[src/rtl/buffet_pkg.sv]
// Shared sizing and types for the buffet controller and its 2048x16 dual-port SRAM macro.
package buffet_pkg;

    localparam int unsigned DEPTH = 2048;
    localparam int unsigned AW    = 11;
    localparam int unsigned DW    = 16;

    typedef logic [AW-1:0] addr_t;
    typedef logic [AW:0]   occ_t;
    typedef logic [DW-1:0] data_t;

endpackage

[src/rtl/buffet_rd_skid.sv]
// Two-entry in-order skid for port-B read data; tracks the one-cycle in-flight read token.
module buffet_rd_skid
    import buffet_pkg::*;
(
    input  logic          clk,
    input  logic          nreset_i,
    input  logic          in_fire,
    input  logic [DW-1:0] in_data,
    output logic          space,
    output logic          out_valid,
    input  logic          out_ready,
    output logic [DW-1:0] out_data
);

    logic       inflight;
    logic [1:0] count;
    logic       wptr;
    logic       rptr;
    data_t      mem [2];
    logic       push;
    logic       pop;

    // Data from the macro arrives exactly one cycle after the read fire.
    assign push      = inflight;
    assign out_valid = (count != 2'd0);
    assign pop       = out_valid && out_ready;
    assign out_data  = mem[rptr];
    assign space     = (({1'b0, inflight} + count) < 2'd2);

    always_ff @(posedge clk or negedge nreset_i) begin
        if (!nreset_i) begin
            inflight <= 1'b0;
            count    <= 2'd0;
            wptr     <= 1'b0;
            rptr     <= 1'b0;
            mem[0]   <= '0;
            mem[1]   <= '0;
        end else begin
            inflight <= in_fire;
            if (push) begin
                mem[wptr] <= in_data;
                wptr      <= ~wptr;
            end
            if (pop) begin
                rptr <= ~rptr;
            end
            count <= count + 2'(push) - 2'(pop);
        end
    end

endmodule

[src/rtl/buffet_sram_ctrl.sv]
// Buffet controller: circular-buffer head/tail/occupancy over a dual-port SRAM macro,
// port A for fills and updates, port B for head-relative reads returned through a skid.
module buffet_sram_ctrl
    import buffet_pkg::*;
(
    input  logic          clk,
    input  logic          nreset_i,
    input  logic          push_valid,
    output logic          push_ready,
    input  logic [DW-1:0] push_data,
    input  logic          rd_valid,
    output logic          rd_ready,
    input  logic [AW-1:0] rd_idx,
    input  logic          rd_will_update,
    output logic          rdat_valid,
    input  logic          rdat_ready,
    output logic [DW-1:0] rdat,
    input  logic          upd_valid,
    output logic          upd_ready,
    input  logic [DW-1:0] upd_data,
    input  logic          shr_valid,
    output logic          shr_ready,
    input  logic [AW:0]   shr_num,
    output logic [AW:0]   occupancy,
    output logic          sram_cen_a,
    output logic          sram_cen_b,
    output logic          sram_rdwen_a,
    output logic          sram_rdwen_b,
    output logic [AW-1:0] sram_a_a,
    output logic [AW-1:0] sram_a_b,
    output logic [DW-1:0] sram_d_a,
    output logic [DW-1:0] sram_d_b,
    input  logic [DW-1:0] sram_q_b
);

    localparam occ_t OCC_FULL = occ_t'(DEPTH);

    addr_t head;
    addr_t tail;
    occ_t  occ;
    logic  pend;
    addr_t pend_idx;
    addr_t pend_addr;
    logic  skid_space;
    logic  push_fire;
    logic  rd_fire;
    logic  upd_fire;
    logic  shr_fire;

    // Readiness; reset forces every ready low. Update takes port A ahead of a fill.
    assign upd_ready  = nreset_i && pend;
    assign upd_fire   = upd_valid && upd_ready;
    assign push_ready = nreset_i && (occ != OCC_FULL) && !upd_fire;
    assign push_fire  = push_valid && push_ready;
    assign rd_ready   = nreset_i && ({1'b0, rd_idx} < occ)
                        && !(pend && (rd_idx == pend_idx))
                        && !(rd_will_update && pend) && skid_space;
    assign rd_fire    = rd_valid && rd_ready;
    assign shr_ready  = nreset_i && (shr_num <= occ) && !pend;
    assign shr_fire   = shr_valid && shr_ready;
    assign occupancy  = occ;
    assign sram_d_b   = '0;

    // Macro controls decode straight from the fire strobes.
    always_comb begin
        sram_cen_a   = 1'b1;
        sram_rdwen_a = 1'b1;
        sram_a_a     = '0;
        sram_d_a     = '0;
        sram_cen_b   = 1'b1;
        sram_rdwen_b = 1'b1;
        sram_a_b     = '0;
        if (upd_fire) begin
            sram_cen_a   = 1'b0;
            sram_rdwen_a = 1'b0;
            sram_a_a     = pend_addr;
            sram_d_a     = upd_data;
        end else if (push_fire) begin
            sram_cen_a   = 1'b0;
            sram_rdwen_a = 1'b0;
            sram_a_a     = tail;
            sram_d_a     = push_data;
        end
        if (rd_fire) begin
            sram_cen_b = 1'b0;
            sram_a_b   = head + rd_idx;
        end
    end

    always_ff @(posedge clk or negedge nreset_i) begin
        if (!nreset_i) begin
            head      <= '0;
            tail      <= '0;
            occ       <= '0;
            pend      <= 1'b0;
            pend_idx  <= '0;
            pend_addr <= '0;
        end else begin
            if (push_fire) begin
                tail <= tail + addr_t'(1);
            end
            if (shr_fire) begin
                head <= head + addr_t'(shr_num);
            end
            occ <= occ + occ_t'(push_fire) - (shr_fire ? shr_num : occ_t'(0));
            if (upd_fire) begin
                pend <= 1'b0;
            end else if (rd_fire && rd_will_update) begin
                pend      <= 1'b1;
                pend_idx  <= rd_idx;
                pend_addr <= head + rd_idx;
            end
        end
    end

    buffet_rd_skid u_skid (
        .clk       (clk),
        .nreset_i  (nreset_i),
        .in_fire   (rd_fire),
        .in_data   (sram_q_b),
        .space     (skid_space),
        .out_valid (rdat_valid),
        .out_ready (rdat_ready),
        .out_data  (rdat)
    );

endmodule

[config.mk]
export PLATFORM = ihp-sg13g2
export DESIGN_NAME = buffet_sram_ctrl
export DESIGN_NICKNAME = d
export VERILOG_FILES = /design/src/rtl/buffet_pkg.sv /design/src/rtl/buffet_rd_skid.sv /design/src/rtl/buffet_sram_ctrl.sv
export SDC_FILE = /design/constraint.sdc
export NUM_CORES = 1
export LEC_CHECK = 0
export ABC_AREA = 0
export BUFFER_PORTS_ARGS = -buffer_cell sg13g2_buf_2
export CORE_AREA = 35 35 226 181
export CTS_BUF_LIST = sg13g2_buf_2 sg13g2_buf_4 sg13g2_buf_8
export DETAILED_ROUTE_END_ITERATION = 8
export DIE_AREA = 0 0 261 216
export PLACE_DENSITY = 0.68
export SYNTH_ARGS = -nofsm -noshare
export SYNTH_HDL_FRONTEND = slang
export SYNTH_SLANG_ARGS = --single-unit
[constraint.sdc]
create_clock -name clk -period 6.1 [get_ports clk]
set_input_delay 0.61 -clock clk [delete_from_list [all_inputs] [get_ports clk]]
set_output_delay 0.61 -clock clk [all_outputs]
set_load 0.005 [all_outputs]
# Word-level counts from Yosys, hierarchy flattened
# Index checks and enable logic that the tools add are counted.
# totals
regBits	94
inputBits	79
out_inout_bits	91
wordCells	74
# op_classes
add_sub_neg	7
magnitude_cmp	6
n_eq_ne	2
mux	17
bitwise_logic	5
n_reduce_logical	25
# op_table
cell	count
16-bit 2-to-1 mux	6
11-bit 2-to-1 mux	3
32-bit bitwise mux	1
11-bit adder	2
1-bit logical AND	18
16-bit demux with 1-bit select	1
12-bit by 1-bit adder with 12-bit output	1
12-bit less-or-equal comparator	1
11-bit by 12-bit less-than comparator with 1-bit output	1
12-bit 2-to-1 mux	1
12-bit != test, second input constant	1
12-bit subtractor	1
11-bit by 1-bit adder with 11-bit output, second input constant	1
11-bit == test	1
1-bit 2-to-1 mux	5
2-bit >= comparator, second input constant	2
1-bit zero test	4
1-bit inverter with 2-bit output	2
2-bit nonzero test	2
1-bit inverter	3
1-bit by 2-bit adder with 2-bit output	1
2-bit by 1-bit less-than comparator with 1-bit output, second input constant	1
2-bit less-than comparator, second input constant	1
2-bit AND reduction	1
2-bit by 1-bit subtractor with 2-bit output	1

# Depth between registers and ports, before layout
# depth
depth_word	10
depth_mapped	17
ltp_nobuf	13

# Cells and area by module
# From an unflattened synthesis, not the netlist that was laid out.
# hier_totals
cells_unflattened	804
hier_area_um2	12040.6
# by_module_without_submodules
mod	n_inst	cells_each	area_each_um2	seq_area_each_um2
buffet_sram_ctrl	1	695	8996.1	2792.4
buffet_rd_skid	1	109	3044.6	1812.6

# Least setup slack after synthesis
# No wires, ideal clock.
# synth_timing
path_kind	input to output
from	input rd_idx[0]
to	output sram_a_b[10]
arrival_ns	2.201
t_required_ns	5.490
path_slack_ns	3.289
path_stages	14
path_buffers	1
cell_sequence	buf_1 > a21oi_1 > o21ai_1 > o21ai_1 > nand2_1 > a221oi_1 > o21ai_1 > a21o_1 > o21ai_1 > nor2b_1 > o21ai_1 > o21ai_1 > xnor2_1 > and2_1
# synth_via
elab_chain_cells	8
word_cells_on_any_way	11
classes_between	add/sub (1); order compare (1); eq/ne (1); mux (1); reduce/logical (7)
# synth_rtl
element	line_no	text
start: declaration	buffet_sram_ctrl.sv:13	input logic [AW-1:0] rd_idx,
parallel branches: the longest is 7 deep, another holds 11-bit by 12-bit less-than comparator with 1-bit output	--	
11-bit 2-to-1 mux (*)	buffet_sram_ctrl.sv:84	if (rd_fire) begin
end: declaration	buffet_sram_ctrl.sv:30	output logic [AW-1:0] sram_a_b,
# Every way passes the cells marked *.

# Worst setup path after layout
# layout_timing
from	input shr_num[1]
to	register occ[11], in the netlist occupancy[11]
# layout_via
elab_chain_cells	6
# layout_rtl
element	line_no	text
start: declaration	buffet_sram_ctrl.sv:23	input logic [AW:0] shr_num,
12-bit less-or-equal comparator	buffet_sram_ctrl.sv:59	assign shr_ready = nreset_i && (shr_num <= occ) && !pend;
1-bit logical AND (2 in a row)	buffet_sram_ctrl.sv:59	
1-bit logical AND	buffet_sram_ctrl.sv:60	assign shr_fire = shr_valid && shr_ready;
12-bit 2-to-1 mux (*)	buffet_sram_ctrl.sv:105	occ <= occ + occ_t'(push_fire) - (shr_fire ? shr_num : occ_t'(0));
12-bit subtractor (*)	buffet_sram_ctrl.sv:105	
end signal: assignment	buffet_sram_ctrl.sv:105	
end: declaration	buffet_sram_ctrl.sv:40	occ_t occ;
# Every way passes the cells marked *; elsewhere a longest branch is shown, timed or not.
# A chain may end at the register's enable or synchronous reset.

==> reports/metrics.yaml <==
drc: 0
postSynthCellCount: 808
synth_ff_type: "dfrbpq_1"
boundaryPins: 170
num_rows: 37
postSynthAreaPerCell_sq_um: 15.0
drv_fanout: 1
setup_viol: 0
gp_congestion: 0.587
die_x_microns: 261
combPwrFrac_pct: 41.5
fin_total_pwr_mw: 3.02
start_kind: "primary input"
path_class: "primary input to register"
antenna_found_initial: 0
rsz0062_at_grt: "no"
fin_ws_ns: 2.91
hold_viol_final: 0
cellInternalPower_mw: 2.08
ctsResizeCount: 0
nNetsFinal: 1050
final_antenna_net_count: 0
hold_depth: 1
first_pass_iters: 4
grt_pass1_vias: 6313
synth_common_cells: "94 x dfrbpq_1, 78 x xnor2_1, 67 x o21ai_1, 65 x mux2_1, 64 x nand2_1"
fmaxAchievable_mhz: 313
place_ws_ns: 2.70
final.setup.tns_ns: 0
tritoncts: "built"
diodes: 0
yosysWarnings: 1
tightest_slew_ns: 0.408
slew_viol_final: 0
slew-limit-headroom_pct: 83.7
vias: 5870
initial_core_util_pct: 45.4
finalWirelength_mm: 29.3
hold_buffers: 0
required_ns: 6.21
grt_pass1_wl_mm: 43.5
cts_sinks: 94
crit_fanout: 8
die_area_sq_um: 56400
ff2ff_setup_slack_ns: 3.01
crit_start: "shr_num[1]"
cap_violations: 0
regToRegStartpoint: "occupancy[2]"
clk_pin_slew_ns: 0.03
clockPowerShare_pct: 11.9
period_share_pct: 52.4
overflow: 0
ir_worst_vdd_v: 0.00247
cts_root_buf: "buf_8"
clk_path_buf_depth: 2
clock-skew-final_ns: 0.00642
power.leakage_nw: 881
viasPerCell: 6.05
syn_area_sq_um: 12100
nWellTaps: 0
core_area_sq_um: 26700
synthDistinctLibCells: 38
port_buffers: 152
yosys.area.top_type: "dfrbpq_1"
fin_crit_ns: 3.19
synth_area_leaders: "dfrbpq_1 38%, mux2_1 9.8%, xnor2_1 9.4%"
ys_ff_latch: 94
synth-seq-area-share_pct: 38.1
fp.dieH_microns: 216
violations: "fanout limit"
postCtsSetupRepairBufs: 0
whs_ns: 0.282
syn2layout_area_growth_pct: 13.0
yosysMostFrequentCell: "dfrbpq_1"
grt_max_degree: 17
seqPwrFrac_pct: 46.6
end_kind: "register"
drive_gt1_share_pct: 18.2
pwr_density_cell_nw_per_um2: 221
min_path_type: "register to register"
r2r_cells: 15
switchingPower_uw: 939
wire_per_inst_microns: 30.2
status: "complete, but fails checks"
synth_top_cell_area_share_pct: 38.1
cts_made_buffers: 17
worstHoldStart: "tail[10]"
clkLatencyLatePin_ns: 0.23
drt_iter0_markers: 232
cts_max_level: 4
dp_hpwl_mm: 24.6
grt_use_total_pct: 6.65
swShare_pct: 31.0
crit_arrival_ns: 3.30
## power groups by stage
stage | logic (mW) | clock network (mW) | registers, mW
2_1_floorplan | 0.976 | 0 | 1.33
3_3_place_gp | 1.25 | 0 | 1.42
3_5_place_dp | 1.26 | 0 | 1.42
4_1_cts | 1.26 | 0.368 | 1.41
5_1_grt | 1.39 | 0.390 | 1.44
6_report | 1.25 | 0.360 | 1.41
## cells by family after synthesis
group	after synthesis	synth area share (%)
AND/OR/NAND/NOR	235	16.9
AO/OA/AOI/OAI	167	14.2
buffers and inverters	148	9.32
XOR/XNOR	97	11.6
flip-flops	94	38.1
multiplexers	65	9.76
other	2	0.120
## cell usage in the layout, fill, tap and decap left out, types with 32 or more instances in the layout
cell type,Yosys,layout
nand2_1,64,64
inv_1,59,61
dfrbpq_1,94,94
xnor2_1,78,78
buf_1,62,63
mux2_1,65,65
a21oi_1,32,32
o21ai_1,67,67
nor2_1,40,40
a22oi_1,44,44
buf_2,14,152
## per-stage QoR
step                cell area [sq um]  utilization [%]  cells
finish                          13700             51.3    971
global route                    13700             51.3    971
CTS                             13700             51.3    971
detailed placement              13300             49.7    952
global placement                13300             49.7    952
floorplan                       12200                -    823
## worst max-delay path, stage by stage
cell and delay, ns:
buf_2 0.08, nor2b_1 0.12, o21ai_1 0.09, a221oi_1 0.29, nor3_2 0.10, or4_1 0.27
buf_1 0.16, a21oi_2 0.19, buf_1 0.21, a21oi_1 0.10, nand3b_1 0.11, a221oi_1 0.23
o21ai_1 0.23, a221oi_1 0.28, o21ai_1 0.12, xnor2_1 0.11
## final timing paths
kind,to
min in group asynchronous,pend_addr[2]
max in group asynchronous,u_skid.mem[20]
setup reg to reg,occupancy[11]
hold reg to reg,tail[10]
setup / recovery,occupancy[11]
hold / removal,tail[10]
## state kept, by name, indices dropped and copies added, names as in the netlist
register / flops
u_skid.mem: 32
occupancy: 12
head: 11
pend_addr: 11
pend_idx: 11
tail: 11
u_skid.count: 2
pend: 1
u_skid.inflight: 1
u_skid.rptr: 1
u_skid.wptr: 1
## final cells by class
| type | instances | area [sq um] |
|---|---|---|
| fill | 1561 | 13000 |
| multi-input combinational | 564 | 6340 |
| sequential | 94 | 4600 |
| timing repair buffer | 215 | 1840 |
| clock buffer | 17 | 401 |
| inverter | 62 | 347 |
| tie | 17 | 123 |
| clock inverter | 2 | 10.9 |
## layer usage
metal	global-route usage [%]	routed length, microns	up-vias
Metal3	12.5	14800	62
Metal2	14.2	14000	2720
Metal4	0	445	0
Metal5	0	0	-
Metal1	-	-	3088
(Power assumes the default switching activity.)
